This design was run with modified .lib files in place of the original ASAP7 PDK's. Gate delays, capacitances and power were changed (see the excerpt below), so these are not the results of the original ASAP7. The PDK's .lef, .gds and wire RC files are unchanged.

$ cat src/rtl/irq_latch16_pkg.sv
// Shared types and helpers for the 16-line interrupt latch.
// Latency: none (declarations only).
// Backpressure: not applicable.
package irq_latch16_pkg;

    localparam int N_REQ = 16;
    localparam int IDX_W = 4;

    typedef enum logic {
        ST_IDLE    = 1'b0,
        ST_PRESENT = 1'b1
    } state_t;

    // Index of the highest set bit; 0 when nothing is set.
    // Ascending scan so the last (highest) match wins.
    function automatic logic [IDX_W-1:0] hi_bit(input logic [N_REQ-1:0] v);
        logic [IDX_W-1:0] r;
        r = '0;
        for (int i = 0; i < N_REQ; i++) begin
            if (v[i]) begin
                r = i[IDX_W-1:0];
            end
        end
        return r;
    endfunction

endpackage

$ cat src/rtl/irq_latch16_sync_edge.sv
// Multi-bit synchronizer followed by a rising-edge detector.
// Latency: rise is valid SYNC_STAGES-1 edges after the first edge sampling din high.
// Backpressure: none; rise is a single-cycle pulse per detected edge.
module sync_edge #(
    parameter int W           = 16,
    parameter int SYNC_STAGES = 2
) (
    input  logic         clk,
    input  logic         rst_n,
    input  logic [W-1:0] din,
    output logic [W-1:0] rise
);

    logic [W-1:0] sync_q [SYNC_STAGES];
    logic [W-1:0] dly_q;

    // Synchronizer chain plus one-cycle-delayed copy of the last stage.
    // Resetting dly_q to 0 makes a line held high across reset look like an edge.
    always_ff @(posedge clk or negedge rst_n) begin
        if (!rst_n) begin
            for (int i = 0; i < SYNC_STAGES; i++) begin
                sync_q[i] <= '0;
            end
            dly_q <= '0;
        end else begin
            sync_q[0] <= din;
            for (int i = 1; i < SYNC_STAGES; i++) begin
                sync_q[i] <= sync_q[i-1];
            end
            dly_q <= sync_q[SYNC_STAGES-1];
        end
    end

    assign rise = sync_q[SYNC_STAGES-1] & ~dly_q;

endmodule

$ cat src/rtl/irq_latch16.sv
// Latches 16 async request edges and presents them one at a time, highest index first.
// Latency: vld rises SYNC_STAGES+1 edges after req is first sampled high (from idle).
// Backpressure: idx/vld hold until ack; optional mask port under IRQ_LATCH16_MASK_EN.
module irq_latch16
    import irq_latch16_pkg::*;
#(
    parameter int SYNC_STAGES = 2
) (
    input  logic             clk,
    input  logic             rst_n,
    input  logic [N_REQ-1:0] req,
    input  logic             ack,
`ifdef IRQ_LATCH16_MASK_EN
    input  logic [N_REQ-1:0] mask,
`endif
    output logic             vld,
    output logic [IDX_W-1:0] idx,
    output logic [N_REQ-1:0] pend,
    output logic             ovf
);

    state_t           state_q, state_d;
    logic [IDX_W-1:0] idx_q, idx_d;
    logic [N_REQ-1:0] pend_q, pend_d;
    logic [N_REQ-1:0] rise;
    logic [N_REQ-1:0] clr;
    logic [N_REQ-1:0] elig;
    logic             ovf_q, ovf_d;

    sync_edge #(
        .W           (N_REQ),
        .SYNC_STAGES (SYNC_STAGES)
    ) u_sync_edge (
        .clk   (clk),
        .rst_n (rst_n),
        .din   (req),
        .rise  (rise)
    );

    // Masked bits still latch; they are only hidden from selection in IDLE.
`ifdef IRQ_LATCH16_MASK_EN
    assign elig = pend_q & ~mask;
`else
    assign elig = pend_q;
`endif

    // Grant FSM: pick highest eligible bit in IDLE, hold it in PRESENT until ack.
    always_comb begin
        state_d = state_q;
        idx_d   = idx_q;
        clr     = '0;
        case (state_q)
            ST_IDLE: begin
                idx_d = '0;
                if (|elig) begin
                    state_d = ST_PRESENT;
                    idx_d   = hi_bit(elig);
                end
            end
            ST_PRESENT: begin
                if (ack) begin
                    clr     = N_REQ'(1) << idx_q;
                    state_d = ST_IDLE;
                    idx_d   = '0;
                end
            end
            default: begin
                state_d = ST_IDLE;
                idx_d   = '0;
            end
        endcase
    end

    // Pending bits: a fresh edge wins over a same-cycle clear; an edge on an
    // already-pending bit that is not being cleared is an overflow.
    always_comb begin
        pend_d = (pend_q & ~clr) | rise;
        ovf_d  = ovf_q | (|(rise & pend_q & ~clr));
    end

    // State, presented index, pending bits and sticky overflow.
    always_ff @(posedge clk or negedge rst_n) begin
        if (!rst_n) begin
            state_q <= ST_IDLE;
            idx_q   <= '0;
            pend_q  <= '0;
            ovf_q   <= 1'b0;
        end else begin
            state_q <= state_d;
            idx_q   <= idx_d;
            pend_q  <= pend_d;
            ovf_q   <= ovf_d;
        end
    end

    assign vld  = (state_q == ST_PRESENT);
    assign idx  = idx_q;
    assign pend = pend_q;
    assign ovf  = ovf_q;

endmodule

$ cat config.mk
export PLATFORM = asap7
export DESIGN_NAME = irq_latch16
export DESIGN_NICKNAME = d
export VERILOG_FILES = /design/src/rtl/irq_latch16_pkg.sv /design/src/rtl/irq_latch16_sync_edge.sv /design/src/rtl/irq_latch16.sv
export SDC_FILE = /design/constraint.sdc
export NUM_CORES = 1
export LEC_CHECK = 0
export ABC_CLOCK_PERIOD_IN_PS = 772
export BUFFER_PORTS_ARGS = -buffer_cell BUFx2_ASAP7_75t_R
export CORE_UTILIZATION = 62
export CORNER = TC
export DETAILED_ROUTE_END_ITERATION = 10
export GPL_TIMING_DRIVEN = 0
export MAX_ROUTING_LAYER = M5
export PLACE_DENSITY_LB_ADDON = 0.25
export REMOVE_ABC_BUFFERS = 1
export SKIP_CTS_REPAIR_TIMING = 1
export SLEW_MARGIN = 10
export SYNTH_ARGS = -nofsm -noshare
export SYNTH_HDL_FRONTEND = slang
export SYNTH_SLANG_ARGS = --single-unit
export TC_NLDM_LIB_FILES = /design/modified/asap7sc7p5t_AO_RVT_TT_nldm_211120.lib /design/modified/asap7sc7p5t_INVBUF_RVT_TT_nldm_220122.lib /design/modified/asap7sc7p5t_OA_RVT_TT_nldm_211120.lib /design/modified/asap7sc7p5t_SIMPLE_RVT_TT_nldm_211120.lib /design/modified/asap7sc7p5t_SEQ_RVT_TT_nldm_220123.lib
$ cat constraint.sdc
# times in ps, capacitances in fF
create_clock -name clk -period 772 [get_ports clk]
set_input_delay 154.4 -clock clk [delete_from_list [all_inputs] [get_ports clk]]
set_output_delay 154.4 -clock clk [all_outputs]
set_load 5 [all_outputs]
$ cat asap7_excerpts/config.mk
# From asap7/config.mk (excerpt)
# A value set with ?= is a default, which the design's own settings replace.
export DONT_USE_CELLS          = *x1p*_ASAP7* *xp*_ASAP7*
export DONT_USE_CELLS          += SDF* ICG*
export MIN_ROUTING_LAYER       ?= M2
export MIN_CLK_ROUTING_LAYER   ?= M4
export MAX_ROUTING_LAYER       ?= M7
$ cat asap7_excerpts/tech.lef
# From asap7/lef/asap7_tech_1x_201209.lef (excerpt)
LAYER M1
  TYPE ROUTING ;
  DIRECTION VERTICAL ;
  PITCH 0.036 ;
  WIDTH 0.018 ;
END M1
LAYER M2
  TYPE ROUTING ;
  DIRECTION HORIZONTAL ;
  WIDTH 0.018 ;
  PITCH 0.045 0.036 ;
END M2
LAYER M3
  TYPE ROUTING ;
  DIRECTION VERTICAL ;
  PITCH 0.036 ;
  WIDTH 0.018 ;
END M3
LAYER M4
  TYPE ROUTING ;
  DIRECTION HORIZONTAL ;
  PITCH 0.048 ;
  WIDTH 0.024 ;
END M4
LAYER M5
  TYPE ROUTING ;
  DIRECTION VERTICAL ;
  PITCH 0.048 ;
  WIDTH 0.024 ;
END M5
LAYER M6
  TYPE ROUTING ;
  DIRECTION HORIZONTAL ;
  PITCH 0.064 ;
  WIDTH 0.032 ;
END M6
LAYER M7
  TYPE ROUTING ;
  DIRECTION VERTICAL ;
  PITCH 0.064 ;
  WIDTH 0.032 ;
  TYPE ROUTING ;
  DIRECTION VERTICAL ;
END M7
# From asap7/lef/asap7sc7p5t_28_R_1x_220121a.lef (excerpt)
SITE asap7sc7p5t
  CLASS CORE ;
  SIZE 0.054 BY 0.270 ;
END asap7sc7p5t
$ cat asap7_excerpts/setRC.tcl
# From asap7/setRC.tcl (excerpt)
# Resistance in kohm and capacitance in fF, per um of wire. Final timing uses extracted values instead.
set_layer_rc -layer M2 -resistance 4.62311E-02 -capacitance 1.84542E-01
set_layer_rc -layer M3 -resistance 3.63251E-02 -capacitance 1.53955E-01
set_layer_rc -layer M4 -resistance 2.03083E-02 -capacitance 1.89434E-01
set_layer_rc -layer M5 -resistance 1.93005E-02 -capacitance 1.71593E-01
set_layer_rc -layer M6 -resistance 1.18619E-02 -capacitance 1.76146E-01
set_layer_rc -layer M7 -resistance 1.25311E-02 -capacitance 1.47030E-01
set_wire_rc -signal -resistance 3.23151E-02 -capacitance 1.73323E-01
set_wire_rc -clock -resistance 5.13971E-02 -capacitance 1.44549E-01
$ cat asap7_excerpts/modified/cells.lib
/* modified .lib: these are not the original PDK's values */
/* Excerpt of the modified library that the flow read. It holds, for a selection of cell families,
   the type with the most total area after synthesis of the first run. Some cells of the worst setup
   path after layout of the first run are included. Some of that path's arcs have their delay table,
   with only the index points near the path's slews and loads. Further tables are examples, with
   their first few index points only. All files have the units and conditions of the first.
   Everything else is left out. */
/* /design/modified/asap7sc7p5t_AO_RVT_TT_nldm_211120.lib (modified) */
library (asap7sc7p5t_AO_RVT_TT_nldm_211120) {
  delay_model : table_lookup;
  capacitive_load_unit (1,ff);
  leakage_power_unit : "1pW";
  time_unit : "1ps";
  voltage_unit : "1V";
  nom_voltage : 0.7;
  lu_table_template (delay_template_7x7_x1) {
    variable_1 : input_net_transition;
    variable_2 : total_output_net_capacitance;
  }
  power_lut_template (power_template_7x7_x1) {
    variable_1 : input_transition_time;
    variable_2 : total_output_net_capacitance;
  }
  cell (AO21x1_ASAP7_75t_R) {
    area : 0.08748;
    leakage_power () {
      value : 112.84;
    }
    pin (Y) {
      direction : output;
      function : "(A1 * A2) + (B)";
      internal_power () {
        related_pin : "B";
        when : "(!A1 * !A2)";
        rise_power (power_template_7x7_x1) {
          index_1 ("5, 10, 20");
          index_2 ("0.72, 1.44");
          values ( \
            "0.156662, 0.162945", \
            "0.150214, 0.156142", \
            "0.143896, 0.148893" \
          );
        }
      }
    }
    pin (A1) {
      direction : input;
      capacitance : 0.4337;
    }
    pin (A2) {
      direction : input;
      capacitance : 0.444616;
    }
    pin (B) {
      direction : input;
      capacitance : 0.445175;
    }
  }
  cell (AOI21x1_ASAP7_75t_R) {
    area : 0.11664;
    pin (Y) {
      direction : output;
      function : "(!A1 * !B) + (!A2 * !B)";
      timing () {
        related_pin : "A1";
        timing_sense : negative_unate;
        timing_type : combinational;
        cell_fall (delay_template_7x7_x1) {
          index_1 ("10, 20, 40");
          index_2 ("0.72, 1.44, 2.88");
          values ( \
            "19.8609, 24.1762, 32.825", \
            "25.4745, 30.7939, 39.7866", \
            "32.9616, 40.1209, 51.8667" \
          );
        }
      }
    }
    pin (A1) {
      direction : input;
      capacitance : 0.867766;
    }
    pin (A2) {
      direction : input;
      capacitance : 0.751365;
    }
    pin (B) {
      direction : input;
      capacitance : 0.884809;
    }
  }
}
/* /design/modified/asap7sc7p5t_INVBUF_RVT_TT_nldm_220122.lib (modified) */
library (asap7sc7p5t_INVBUF_RVT_TT_nldm_211120) {
  lu_table_template (delay_template_7x7_x1) {
    variable_1 : input_net_transition;
    variable_2 : total_output_net_capacitance;
  }
  power_lut_template (power_template_7x7_x1) {
    variable_1 : input_transition_time;
    variable_2 : total_output_net_capacitance;
  }
  cell (BUFx2_ASAP7_75t_R) {
    area : 0.0729;
    leakage_power () {
      value : 124.148;
    }
    pin (Y) {
      direction : output;
      function : "A";
      timing () {
        related_pin : "A";
        timing_sense : positive_unate;
        timing_type : combinational;
        cell_rise (delay_template_7x7_x1) {
          index_1 ("5, 10");
          index_2 ("1.44, 2.88");
          values ( \
            "28.9651, 34.636", \
            "32.0056, 37.5574" \
          );
        }
      }
    }
    pin (A) {
      direction : input;
      capacitance : 0.534279;
    }
  }
  cell (INVx1_ASAP7_75t_R) {
    area : 0.04374;
    leakage_power () {
      value : 72.1339;
    }
    pin (Y) {
      direction : output;
      function : "!A";
      internal_power () {
        related_pin : "A";
        rise_power (power_template_7x7_x1) {
          index_1 ("5, 10");
          index_2 ("0.72, 1.44, 2.88");
          values ( \
            "0.115497, 0.118519, 0.120561", \
            "0.110425, 0.113276, 0.114149" \
          );
        }
      }
    }
    pin (A) {
      direction : input;
      capacitance : 0.446348;
    }
  }
  cell (INVx4_ASAP7_75t_R) {
    area : 0.08748;
    pin (Y) {
      direction : output;
      function : "!A";
      timing () {
        related_pin : "A";
        timing_sense : negative_unate;
        timing_type : combinational;
        cell_rise (delay_template_7x7_x1) {
          index_1 ("20, 40, 80");
          index_2 ("5.76, 11.52");
          values ( \
            "19.285, 27.0416", \
            "26.0664, 36.1569", \
            "35.24, 49.3239" \
          );
        }
      }
    }
    pin (A) {
      direction : input;
      capacitance : 1.68224;
    }
  }
}
/* /design/modified/asap7sc7p5t_OA_RVT_TT_nldm_211120.lib (modified) */
library (asap7sc7p5t_OA_RVT_TT_nldm_211120) {
  lu_table_template (delay_template_7x7_x1) {
    variable_1 : input_net_transition;
    variable_2 : total_output_net_capacitance;
  }
  cell (OAI22x1_ASAP7_75t_R) {
    area : 0.1458;
    leakage_power () {
      value : 140.755;
    }
    pin (Y) {
      direction : output;
      function : "(!A1 * !A2) + (!B1 * !B2)";
      timing () {
        related_pin : "A1";
        timing_sense : negative_unate;
        timing_type : combinational;
        cell_rise (delay_template_7x7_x1) {
          index_1 ("5, 10");
          index_2 ("0.72, 1.44");
          values ( \
            "12.2857, 15.8027", \
            "13.7678, 17.2953" \
          );
        }
      }
    }
    pin (A1) {
      direction : input;
      capacitance : 0.931135;
    }
    pin (A2) {
      direction : input;
      capacitance : 1.05113;
    }
    pin (B1) {
      direction : input;
      capacitance : 0.851511;
    }
    pin (B2) {
      direction : input;
      capacitance : 0.975957;
    }
  }
}
/* /design/modified/asap7sc7p5t_SIMPLE_RVT_TT_nldm_211120.lib (modified) */
library (asap7sc7p5t_SIMPLE_RVT_TT_nldm_211120) {
  lu_table_template (delay_template_7x7_x1) {
    variable_1 : input_net_transition;
    variable_2 : total_output_net_capacitance;
  }
  cell (AND3x1_ASAP7_75t_R) {
    area : 0.08748;
    leakage_power () {
      value : 130.988;
    }
    pin (Y) {
      direction : output;
      function : "(A * B * C)";
    }
    pin (A) {
      direction : input;
      capacitance : 0.424624;
    }
    pin (B) {
      direction : input;
      capacitance : 0.398171;
    }
    pin (C) {
      direction : input;
      capacitance : 0.397649;
    }
  }
  cell (AND4x2_ASAP7_75t_R) {
    area : 0.11664;
    pin (Y) {
      direction : output;
      function : "(A * B * C * D)";
      timing () {
        related_pin : "B";
        timing_sense : positive_unate;
        timing_type : combinational;
        cell_rise (delay_template_7x7_x1) {
          index_1 ("20, 40, 80");
          index_2 ("1.44, 2.88");
          values ( \
            "60.8477, 68.5266", \
            "68.5877, 76.2469", \
            "80.7954, 88.6197" \
          );
        }
      }
    }
    pin (A) {
      direction : input;
      capacitance : 0.427753;
    }
    pin (B) {
      direction : input;
      capacitance : 0.396832;
    }
    pin (C) {
      direction : input;
      capacitance : 0.395052;
    }
    pin (D) {
      direction : input;
      capacitance : 0.407388;
    }
  }
  cell (NAND2x1_ASAP7_75t_R) {
    area : 0.08748;
    leakage_power () {
      value : 94.8849;
    }
    pin (Y) {
      direction : output;
      function : "(!A) + (!B)";
      timing () {
        related_pin : "A";
        timing_sense : negative_unate;
        timing_type : combinational;
        cell_rise (delay_template_7x7_x1) {
          index_1 ("5, 10, 20");
          index_2 ("0.72, 1.44, 2.88");
          values ( \
            "12.8676, 16.5432, 23.7123", \
            "14.9947, 18.791, 25.9361", \
            "19.5309, 23.2556, 30.4892" \
          );
        }
      }
    }
    pin (A) {
      direction : input;
      capacitance : 0.81195;
    }
    pin (B) {
      direction : input;
      capacitance : 0.812071;
    }
  }
  cell (NOR2x1_ASAP7_75t_R) {
    area : 0.08748;
    leakage_power () {
      value : 68.1121;
    }
    pin (Y) {
      direction : output;
      function : "(!A * !B)";
      timing () {
        related_pin : "A";
        timing_sense : negative_unate;
        timing_type : combinational;
        cell_rise (delay_template_7x7_x1) {
          index_1 ("5, 10, 20");
          index_2 ("0.72, 1.44");
          values ( \
            "17.5677, 22.8784", \
            "20.4138, 25.7664", \
            "24.9326, 30.8887" \
          );
        }
      }
    }
    pin (A) {
      direction : input;
      capacitance : 0.761034;
    }
    pin (B) {
      direction : input;
      capacitance : 0.773057;
    }
  }
  cell (OR3x1_ASAP7_75t_R) {
    area : 0.08748;
    leakage_power () {
      value : 81.9928;
    }
    pin (Y) {
      direction : output;
      function : "(A) + (B) + (C)";
    }
    pin (A) {
      direction : input;
      capacitance : 0.485037;
    }
    pin (B) {
      direction : input;
      capacitance : 0.453511;
    }
    pin (C) {
      direction : input;
      capacitance : 0.453745;
    }
  }
  cell (OR4x1_ASAP7_75t_R) {
    area : 0.10206;
    pin (Y) {
      direction : output;
      function : "(A) + (B) + (C) + (D)";
      timing () {
        related_pin : "D";
        timing_sense : positive_unate;
        timing_type : combinational;
        cell_fall (delay_template_7x7_x1) {
          index_1 ("20, 40");
          index_2 ("0.72, 1.44, 2.88");
          values ( \
            "69.6062, 76.7855, 88.3965", \
            "75.6117, 82.77, 94.3223" \
          );
        }
      }
    }
    pin (A) {
      direction : input;
      capacitance : 0.488864;
    }
    pin (B) {
      direction : input;
      capacitance : 0.452521;
    }
    pin (C) {
      direction : input;
      capacitance : 0.449177;
    }
    pin (D) {
      direction : input;
      capacitance : 0.46513;
    }
  }
  cell (TIEHIx1_ASAP7_75t_R) {
    area : 0.04374;
    leakage_power () {
      value : 1.27141;
    }
    pin (H) {
      direction : output;
      function : "1";
    }
  }
}
/* /design/modified/asap7sc7p5t_SEQ_RVT_TT_nldm_220123.lib (modified) */
library (asap7sc7p5t_SEQ_RVT_TT_nldm_220123) {
  lu_table_template (delay_template_7x7) {
    variable_1 : input_net_transition;
    variable_2 : total_output_net_capacitance;
  }
  power_lut_template (passive_power_template_7x1) {
    variable_1 : input_transition_time;
  }
  cell (DFFASRHQNx1_ASAP7_75t_R) {
    area : 0.37908;
    leakage_power () {
      value : 421.29;
    }
    pin (QN) {
      direction : output;
      function : "IQN";
      timing () {
        related_pin : "CLK";
        timing_sense : non_unate;
        timing_type : rising_edge;
        cell_fall (delay_template_7x7) {
          index_1 ("20, 40, 80");
          index_2 ("1.44, 2.88, 5.76");
          values ( \
            "82.182, 93.9981, 111.459", \
            "89.5465, 101.366, 118.832", \
            "100.23, 112.053, 129.524" \
          );
        }
      }
    }
    pin (CLK) {
      direction : input;
      capacitance : 0.370319;
      internal_power () {
        when : "(!D * !RESETN * !SETN * !QN)";
        rise_power (passive_power_template_7x1) {
          index_1 ("5, 10");
          values ( \
            "0.269684, 0.266749" \
          );
        }
      }
    }
    pin (D) {
      direction : input;
      capacitance : 0.449343;
    }
    pin (RESETN) {
      direction : input;
      capacitance : 0.591832;
    }
    pin (SETN) {
      direction : input;
      capacitance : 0.86356;
    }
    ff (IQN,IQNN) {
      clear : "!SETN";
      clocked_on : "CLK";
      next_state : "!D";
      preset : "!RESETN";
    }
  }
}
# results with the modified .lib
# Word level (Yosys, flattened, before mapping)
# Index checks and enable logic that the tools add are counted.
# word_totals
reg_bits	70
latch_bits	0
ram_bits	0
romBits	0
inputBits	19
out_inout_bits	22
word_cells	43
mem_count	0
# classes
addsub	0
mul	0
div_mod_pow	0
n_lt_le_gt_ge	0
n_eq_ne	1
n_shift	1
n_mux	23
bitwise	9
n_reduce_logical	2
# op_table
operator	n
$and 16x16->16	4
$mux 4	16
$mux 16	2
$not 16->16	2
$reduce_or 16->1	2
$or 16x16->16	1
$shl 1x4->16 const A	1
$pmux 4 s2	1
$mux 1	3
$ne 2x2->1 const B	1
$pmux 1 s2	1
$not 1->1	1
$or 1x1->1	1

# Depth between registers and ports, before layout
# Gate-level depths: netlist of the first run.
# logic_depth
ltp_word	17
depth_mapped	7

# Cells and area by module
# A second synthesis of the first run with hierarchy kept.
# hier_totals
hier_cells	243
hier_area_um2	41.699
# by_module_without_submodules
mod	instances	cells_per_inst	area_each_um2	seq_area_each_um2
sync_edge	1	97	22.672	18.196
irq_latch16	1	146	19.027	8.340

# Worst setup path before layout of the first run
# No wires, ideal clock.
# synth_path
path_type	input to register
start	input ack
end	register ovf_q, in the netlist ovf
setup_time_ps	10.6
arrival_time_ps	496.1
required_time_ps	761.4
setup_slack_ps	265.3
stages	6
path_buffers	1
cell_sequence	BUFx6f -> AND4x2 -> AOI21x1 -> AO32x1 -> OR5x1 -> OR4x1
# synth_via
elab_chain_len	6
# synth_rtl
element	line	source
start, declared	irq_latch16.sv:12	input logic ack,
$mux 16	irq_latch16.sv:61	if (ack) begin
$mux 16	irq_latch16.sv:52	case (state_q)
$not 16->16	irq_latch16.sv:78	ovf_d = ovf_q | (|(rise & pend_q & ~clr));
$and 16x16->16	irq_latch16.sv:78	
$reduce_or 16->1	irq_latch16.sv:78	
$or 1x1->1	irq_latch16.sv:78	
via ovf_d	irq_latch16.sv:28	logic ovf_q, ovf_d;
end signal, assigned	irq_latch16.sv:92	ovf_q <= ovf_d;
end, declared	irq_latch16.sv:28	
# The timed path passes the listed nets, and every way through them passes these cells.
# A chain may end at the register's enable or synchronous reset.

# Final worst setup path of the first run
# layout_path
start	register state_q, in the netlist vld
end	register ovf_q, in the netlist ovf
# layout_via
elab_chain_len	5
# layout_rtl
element	line	source
start, declared	irq_latch16.sv:22	state_t state_q, state_d;
start signal, assigned	irq_latch16.sv:89	state_q <= state_d;
$mux 16	irq_latch16.sv:52	
$not 16->16	irq_latch16.sv:78	
$and 16x16->16	irq_latch16.sv:78	
$reduce_or 16->1	irq_latch16.sv:78	
$or 1x1->1	irq_latch16.sv:78	
via ovf_d	irq_latch16.sv:28	
# The timed path passes the listed nets, and every way through them passes these cells.

# Use of the excerpt's cells after synthesis of the first run
# synth_cells_by_type
cell	n	total_area_um2
DFFASRHQNx1	70	26.536
INVx1	53	2.318
AO21x1	15	1.312
NAND2x1	12	1.050
AND3x1	11	0.962
AOI21x1	8	0.933
OR3x1	7	0.612
OAI22x1	4	0.583
NOR2x1	5	0.437
BUFx2	4	0.292
AND4x2	2	0.233
OR4x1	1	0.102
INVx4	1	0.087
TIEHIx1	1	0.044
other types (14)	39	4.141
all cells	233	39.643

# Worst setup path after layout of the first run, arc by arc
# With extracted wires. A load is pins plus wire; the timer also models wire resistance, so a delay can differ from the table's value at that load.
# layout_path_start
path_type	register to register
launch_clk_at_ps	108.2
# layout_arcs
cell	arc	edge_in_out	input_wire_delay_ps	input_slew_ps	fanout	load_fF	cell_delay_ps
DFFASRHQNx1	CLK to QN	rise to fall	0.0	49.8	5	4.40	112.8
INVx4	A to Y	fall to rise	0.8	65.6	12	8.53	37.6
AND4x2	B to Y	rise to rise	1.0	47.1	3	2.71	77.4
AOI21x1	A1 to Y	rise to fall	0.4	38.0	2	1.28	37.6
AO32x1	A3 to Y	fall to fall	0.2	46.4	1	0.60	82.4
OR5x1	C to Y	fall to fall	0.1	23.5	1	0.74	82.6
OR4x1	D to Y	fall to fall	0.1	28.1	1	0.53	70.2
# layout_path_end
arrival_time_ps	611.3
required_time_ps	883.1
setup_slack_ps	271.8

# results with the modified .lib
==> impl_metrics.json, run 1 <==
{
  "numCtsBuffers": 9,
  "ys.flop_type": "DFFASRHQNx1",
  "required_ps": 883,
  "rows": 29,
  "track_usage": 0.108,
  "dp.final_hpwl_um": 484,
  "async_reset_ff_frac": 1.00,
  "worstMarginPinSlew_ps": 88.7,
  "fp.dieArea_um2": 99.9,
  "start_util": 0.638,
  "synth.ff_latch_count": 70,
  "clkLatencyLatePin_ps": 109,
  "path_class": "flop to flop",
  "cts-htree-levels": 3,
  "yosysSeqAreaShare": 0.669,
  "netlist_area_um2": 39.6,
  "hold_path.class": "input port to asynchronous set/reset pin",
  "drc": 0,
  "grt_max_degree": 33,
  "cap_violations": 0,
  "setup_tns_ps": 0,
  "hold_viol": 0,
  "finalPower_w": 0.000176,
  "grt_pass1_wl_um": 1040,
  "leakage_nw": 36.8,
  "synth_cell_type_count": 28,
  "endpoint_kind": "flop",
  "ys.warnings.count": 1,
  "ios": 41,
  "core_area_um2": 62.2,
  "clkTransAtPathRegs_ps": 52,
  "routedWlPerCell_um": 1.50,
  "cts_tree": "built",
  "nNetsFinal": 368,
  "root_buffer": "BUFx2",
  "rsz0062_at_grt": "no",
  "timing.fmax_mhz": 2000,
  "slew_viol_final": 0,
  "m2_length_um": 207,
  "area_delta_synth_final_pct": 22.9,
  "ant_nets": 0,
  "grt_pass1_vias": 2378,
  "worstPathArrival_ps": 611,
  "drt_iter0_drc": 62,
  "startpoint_type": "flop",
  "clock-sinks": 70,
  "crit_fanout": 12,
  "drive_above_1_share": 0.229,
  "outcome": "finished, final reports clean",
  "dr_wl_m4_um": 61,
  "die_h_um": 10.0,
  "power.density_nw_per_um2": 3620,
  "slew-limit-headroom": 0.723,
  "clockBufferDepth": 2,
  "diodes": 0,
  "vdd_ir_drop_max_v": 0.00101,
  "first_pass_iters": 2,
  "vias": 2408,
  "port_buffers": 40,
  "period_needed_ps": 500,
  "skew_ps": 8.33,
  "syn_inst": 233,
  "setup_viol": 0,
  "vias_per_cell": 5.84,
  "overflow": 0,
  "m3_length_um": 325,
  "wl_um": 619,
  "gp_congestion": 0.686,
  "die_x_um": 10.0,
  "layout_common_cells": "DFFASRHQNx1 (70), TIEHIx1 (70), INVx1 (54)",
  "synth.avg_cell_area_um2": 0.170,
  "period_share": 0.648
}
==> logic make-up after synthesis <==
kind of cell           after synthesis  synth area share
DFF                                 70             0.669
buffers and inverters               63            0.0828
and+or+nand+nor                     58             0.135
AOI/OAI and AO/OA                   41             0.112
other                                1           0.00110
==> cells in the mapped netlist, types with 2 or more instances <==
cell type    instances  area share
AND3x1              11       0.024
NOR2x1               5       0.011
OR2x2                4      0.0088
OAI22x1              4       0.015
BUFx2                4      0.0074
DFFASRHQNx1         70        0.67
AO21x1              15       0.033
OA211x2              2      0.0059
INVx2                3      0.0044
AND2x2               7       0.015
AO32x1               4       0.012
AOI21x1              8       0.024
AND4x2               2      0.0059
OAI21x1              3      0.0088
NAND2x1             12       0.026
OA21x2               4       0.010
INVx1               53       0.058
OR3x1                7       0.015
AND4x1               6       0.015
==> sequential cells by signal (all words and copies together), names as in the netlist <==
| register | cells |
|---|---|
| idx | 4 |
| ovf | 1 |
| pend | 16 |
| u_sync_edge.dly_q | 16 |
| u_sync_edge.sync_q | 32 |
| vld | 1 |
==> metal layers <==
| layer | vias up | GRT usage | part of all wire |
|---|---|---|---|
| M5 | 0 | 0.0364 | 0.039 |
| M3 | 173 | 0.172 | 0.53 |
| M4 | 31 | 0.0255 | 0.099 |
| M1 | 899 | - | - |
| M6 | 0 | - | 0 |
| M2 | 1305 | 0.171 | 0.33 |
| M7 | - | - | 0 |
==> final cells by class <==
type,instances,area [um2]
inverter,57,2.58
sequential,70,26.5
clock buffer,11,0.919
timing repair buffer,42,3.51
tap,58,1.69
fill,313,13.4
clock inverter,5,0.627
multi-input combinational,99,9.78
tie,70,3.06
==> where the power goes <==
group	internal [W]	switching [W]	leakage, nW
Sequential	0.0000939	0.00000449	19.0
Clock	0.0000185	0.0000325	1.55
Combinational	0.0000110	0.0000161	16.2
==> metrics by stage <==
step                      worst slack (ps)  cells  area, um2  hold WS, ps  utilization
after CTS                              277    412       48.7         32.2        0.784
after floorplan                        298    296       42.0         60.2            -
after global placement                 213    394       46.6         60.2        0.749
after global routing                   263    412       48.7         23.3        0.784
final                                  272    412       48.7         35.9        0.784
after detailed placement               212    396       47.2         60.6        0.759
==> critical path, cell delays in order, from the launching register on <==
cell and delay, ps:
DFFASRHQNx1 113, INVx4 38, AND4x2 77, AOI21x1 38, AO32x1 82, OR5x1 83
OR4x1 70
==> worst paths after layout <==
path | to | slack, ps | cells past startpoint | start
worst max-delay path | ovf | 272 | 6 | vld
worst min-delay path | u_sync_edge.sync_q[27] | 36 | 1 | rst_n
worst max register to register | ovf | 272 | 6 | vld
worst min register to register | u_sync_edge.sync_q[1] | 51 | 1 | u_sync_edge.sync_q[17]
max in group asynchronous | pend[14] | 628 | 2 | rst_n
min in group clk | u_sync_edge.sync_q[20] | 40 | 1 | req[4]
No activity file was read; power rests on OpenSTA's default activity.
==> inputs of run 2 (changes only) <==
- ABC_AREA: not set -> 1
- ABC_CLOCK_PERIOD_IN_PS: 772 -> 435
- CORE_UTILIZATION: 62 -> 52
- clock period: 772 -> 435 ps (I/O delays scaled with it)
# results with the modified .lib
==> run 2 against run 1 <==
Compared with the run above: cell count rose by 20%; register-to-register slack got worse by 240 ps; non-clock buffer count rose by 38; area after synthesis rose by 4.7%; critical endpoint is now vld.
==> impl_metrics.json, run 2 <==
{
  "outcome": "finished, final reports clean",
  "grt_max_degree": 26,
  "startpoint_type": "flop",
  "setup_viol": 0,
  "clockBufferDepth": 2,
  "rsz0062_at_grt": "no",
  "syn_inst": 267,
  "clock-sinks": 70,
  "drc": 0,
  "required_ps": 348,
  "ios": 41,
  "synth-xor-area-share": 0,
  "vias": 2544,
  "dr_wl_m4_um": 48,
  "multi_input_area_um2": 10.6,
  "routedWlPerCell_um": 1.26,
  "track_usage": 0.0817,
  "drive_above_1_share": 0.277,
  "fin_ws_ps": 28.7,
  "synth_most_common_cell": "INVx1",
  "layout_common_cells": "BUFx2 (84), INVx1 (76), DFFASRHQNx1 (70), TIEHIx1 (70), NAND2x1 (44)",
  "core_area_um2": 76.5,
  "power.density_nw_per_um2": 6350,
  "yosysSeqAreaShare": 0.639,
  "largest-register": "u_sync_edge.sync_q",
  "wl_um": 624,
  "synth.avg_cell_area_um2": 0.155,
  "synth_area_leaders": "DFFASRHQNx1 (64%), NAND2x1 (9.3%), INVx1 (8.0%)",
  "worstPathArrival_ps": 319,
  "finalCoreUtilization": 0.708,
  "leakage_nw": 41.4,
  "cts_tree": "built",
  "ys.flop_type": "DFFASRHQNx1",
  "slew-limit-headroom": 0.763,
  "die_h_um": 10.9,
  "first_pass_iters": 3,
  "vdd_ir_drop_max_v": 0.00163,
  "hold_path.class": "input port to asynchronous set/reset pin",
  "clkTransAtPathRegs_ps": 55,
  "port_buffers": 40,
  "vias_per_cell": 5.15,
  "rows": 32,
  "ant_nets": 0,
  "cts-htree-levels": 3,
  "synth_compound_gate_area_share": 0.106,
  "final_common_cell": "BUFx2",
  "slew_viol_final": 0,
  "cap_violations": 0,
  "crit_fanout": 4,
  "worstMarginPinSlew_ps": 75.9,
  "synthAdderAreaFrac": 0,
  "yosysTopAreaCellShare": 0.639,
  "diodes": 0,
  "drt_iter0_drc": 70,
  "synth_comb_area_leader": "simple AND/OR/NAND/NOR gates",
  "overflow": 0,
  "endpoint_kind": "primary output",
  "period_share": 0.934,
  "yosys.area_share.simple": 0.148,
  "m2_length_um": 224,
  "synth_commonest_cells": "INVx1 (76), DFFASRHQNx1 (70), NAND2x1 (44)",
  "timing.fmax_mhz": 2460,
  "setup_tns_ps": 0,
  "pre_cts_slack_ps": 25.4,
  "path_class": "flop to primary output",
  "r2r_cells": 9,
  "final_cell_area_um2": 54.2,
  "period_needed_ps": 406,
  "grt_pass1_vias": 2281,
  "gp_congestion": 0.618,
  "yosys.area.top_type": "DFFASRHQNx1",
  "m3_length_um": 330,
  "fill_cells": 400,
  "skew_ps": 10.7,
  "async_reset_ff_frac": 1.00,
  "clkLatencyLatePin_ps": 112,
  "seqCellArea_um2": 26.5,
  "ys.warnings.count": 1,
  "place_area_um2": 49.7,
  "area_delta_synth_final_pct": 30.6,
  "numCtsBuffers": 9,
  "hold_viol": 0,
  "grt_pass1_wl_um": 955,
  "fp.dieArea_um2": 120,
  "nNetsFinal": 444,
  "dp.final_hpwl_um": 460,
  "finalPower_w": 0.000344,
  "start_util": 0.542,
  "netlist_area_um2": 41.5,
  "die_x_um": 10.9,
  "root_buffer": "BUFx2",
  "synth.ff_latch_count": 70,
  "synth_cell_type_count": 21,
  "largest_reg_flops": 32
}
## run 2: cell families (layout without fill, tap and decap cells)
kind of cell	after synthesis	count (layout)
buffers and inverters	92	186
flip-flops	70	70
other	1	70
AND/OR/NAND/NOR	65	65
AO/OA/AOI/OAI	39	39
## run 2: cell type report
class,count,area share
Tap cell,64,0.0344
Inverter,90,0.0778
Sequential cell,70,0.490
Clock buffer,14,0.0282
Clock inverter,2,0.00323
Tie cell,70,0.0565
Multi-Input combinational cell,104,0.195
Timing Repair Buffer,80,0.115
## run 2: worst max-delay path: stages (launching register included)
cell and delay [ps]:
DFFASRHQNx1 101, INVx1 42, BUFx2 64
## run 2: power by group
group          leakage (nW)  internal [W]  switching [W]  total [W]
Sequential             19.0      0.000167     0.00000640   0.000173
Combinational          20.3     0.0000223      0.0000363  0.0000586
Clock                  2.01     0.0000531      0.0000594   0.000113
## run 2: path summary, 6_finish.rpt
kind | end | slack, ps | from
worst max-delay path | vld | 29 | vld
worst min-delay path | u_sync_edge.sync_q[17] | 26 | rst_n
worst max register to register | ovf | 32 | vld
worst min register to register | u_sync_edge.sync_q[14] | 53 | u_sync_edge.sync_q[30]
max in group asynchronous | u_sync_edge.dly_q[10] | 259 | rst_n
min in group clk | u_sync_edge.sync_q[19] | 31 | req[3]
## run 2: routing by layer
metal	global-route usage	share of wire
M7	-	0
M5	0.0280	0.034
M3	0.124	0.53
M6	-	0
M2	0.134	0.36
M4	0.0233	0.077
## run 2: per-stage QoR
stage               hold slack [ps]  cells
floorplan                      59.5    334
global placement               60.3    438
detailed placement             60.7    440
CTS                           -33.1    456
global route                   17.8    494
finish                         25.7    494
==> inputs of run 3 (changes only) <==
- ABC_AREA: 1 -> not set
# results with the modified .lib
==> run 3 against run 2 <==
Compared with the run above: the run now ends with setup timing unresolved; count of clock-buffer cells in the layout down 3; die area down 3.6%; global-route usage up 0.88 points; clock skew down 1.0 ps; sequential power about the same; critical path depth up 4; combinational power down 4.8%; utilization down 1.9 points; highest routed layer unchanged; register-to-register slack worse by 63 ps; first-iteration DRC count up 16%; worst hold slack worse by 5.4 ps.
==> impl_metrics.json, run 3 (synthesis results as in run 1) <==
{
  "outcome": "finished, violations left",
  "violations": "setup timing",
  "period_share": 1.07,
  "seq_power_share": 0.564,
  "fp.dieArea_um2": 115,
  "gr-usage-m2": 0.149,
  "fill_cells": 407,
  "fin_ws_ps": -30.5,
  "slew_viol_final": 0,
  "track_usage": 0.0905,
  "largest_reg_flops": 32,
  "vias_per_cell": 5.44,
  "first_pass_iters": 3,
  "hold_path.class": "input port to flop",
  "stdcell_count": 457,
  "clkLatencyLatePin_ps": 109,
  "grt_pass1_wl_um": 981,
  "startpoint_type": "flop",
  "path_class": "flop to flop",
  "ant_nets": 0,
  "rows": 32,
  "grt.m3_usage": 0.135,
  "p_sw_w": 0.0000885,
  "reg2reg_from": "vld",
  "use_m4": 0.0280,
  "die_h_um": 10.7,
  "gp_congestion": 0.641,
  "sw_frac_of_total": 0.287,
  "numCtsBuffers": 9,
  "core_area_um2": 75.1,
  "final_common_cell": "BUFx2",
  "layout_common_cells": "BUFx2 (81), DFFASRHQNx1 (70), TIEHIx1 (70)",
  "dp.final_hpwl_um": 458,
  "clock-sinks": 70,
  "rsz0062_at_grt": "yes",
  "power.density_nw_per_um2": 5970,
  "nNetsFinal": 411,
  "cts-htree-levels": 3,
  "drive_above_1_share": 0.308,
  "port_buffers": 40,
  "leakage_nw": 39.6,
  "clockBufferDepth": 2,
  "p_int_w": 0.000220,
  "area_delta_synth_final_pct": 30.6,
  "largest-register": "u_sync_edge.sync_q",
  "drc": 0,
  "grt_max_degree": 31,
  "root_buffer": "BUFx2",
  "vdd_ir_drop_max_v": 0.00132,
  "vias": 2486,
  "worstMarginPinSlew_ps": 90.9,
  "drt_iter0_drc": 81,
  "clkTransAtPathRegs_ps": 46,
  "timing.fmax_mhz": 2150,
  "hold_viol": 0,
  "crit_start": "vld",
  "routedWlPerCell_um": 1.37,
  "grt_pass1_vias": 2253,
  "setup_viol": 1,
  "pre_cts_slack_ps": -60.4,
  "placed_cells": 402,
  "endpoint_kind": "flop",
  "required_ps": 538,
  "setup_tns_ps": -30.5,
  "cap_violations": 0,
  "comb_power_share": 0.181,
  "overflow": 0,
  "crit_fanout": 8,
  "cts_tree": "built",
  "busiest_layer": "M2",
  "multi_input_area_um2": 9.84,
  "ios": 41,
  "die_x_um": 10.7,
  "diodes": 0,
  "worstPathArrival_ps": 568,
  "min_from": "ack",
  "seqCellArea_um2": 26.5,
  "wl_um": 628,
  "skew_ps": 9.65,
  "clkPwrFrac": 0.255,
  "period_needed_ps": 465,
  "slew-limit-headroom": 0.716,
  "start_util": 0.528
}
run 3: layout make-up:
class                           count  share of cell area
Clock buffer                       11              0.0177
Clock inverter                      1             0.00169
Inverter                           57              0.0498
Multi-Input combinational cell     99               0.190
Sequential cell                    70               0.513
Tap cell                           64              0.0360
Tie cell                           70              0.0591
Timing Repair Buffer               85               0.133
run 3: per-stage QoR:
| step | power [W] | utilization | instance area (um2) | hold WS (ps) |
|---|---|---|---|---|
| finish | 0.000309 | 0.689 | 51.8 | 20.3 |
| global route | 0.000321 | 0.689 | 51.8 | 9.96 |
| global placement | 0.000226 | 0.622 | 46.7 | 60.2 |
| detailed placement | 0.000228 | 0.631 | 47.4 | 60.9 |
| floorplan | 0.000212 | - | 42.0 | 59.5 |
| CTS | 0.000303 | 0.644 | 48.4 | -32.2 |
run 3: metal layers:
metal | share of wire | wire length (um) | vias to the layer above
M7 | 0 | 0 | -
M6 | 0 | 0 | 0
M1 | - | - | 981
M2 | 0.36 | 226 | 1363
M4 | 0.078 | 49 | 29
M5 | 0.046 | 29 | 0
M3 | 0.51 | 323 | 113
run 3: power by group through the flow:
stage	logic (W)	clock network (W)	registers (W)
after floorplan	0.0000334	0	0.000179
after CTS	0.0000477	0.0000810	0.000174
after global routing	0.0000588	0.0000866	0.000175
after detailed placement	0.0000476	0	0.000180
after global placement	0.0000454	0	0.000180
final	0.0000558	0.0000788	0.000174
run 3: path summary, 6_finish.rpt:
| kind | end | slack [ps] | cells after the start |
|---|---|---|---|
| hold reg to reg | u_sync_edge.sync_q[2] | 53 | 1 |
| setup / recovery | ovf | -30 | 6 |
| hold / removal | idx[0] | 20 | 3 |
| min in group asynchronous | u_sync_edge.sync_q[5] | 27 | 3 |
| max in group asynchronous | u_sync_edge.sync_q[15] | 314 | 4 |
| setup reg to reg | ovf | -30 | 6 |
run 3: worst max-delay path, stage by stage, from the launching register on:
cell and delay, ps:
DFFASRHQNx1 102, INVx4 26, AND4x2 71, AOI21x1 32, AO32x1 83, OR5x1 78, OR4x1 70
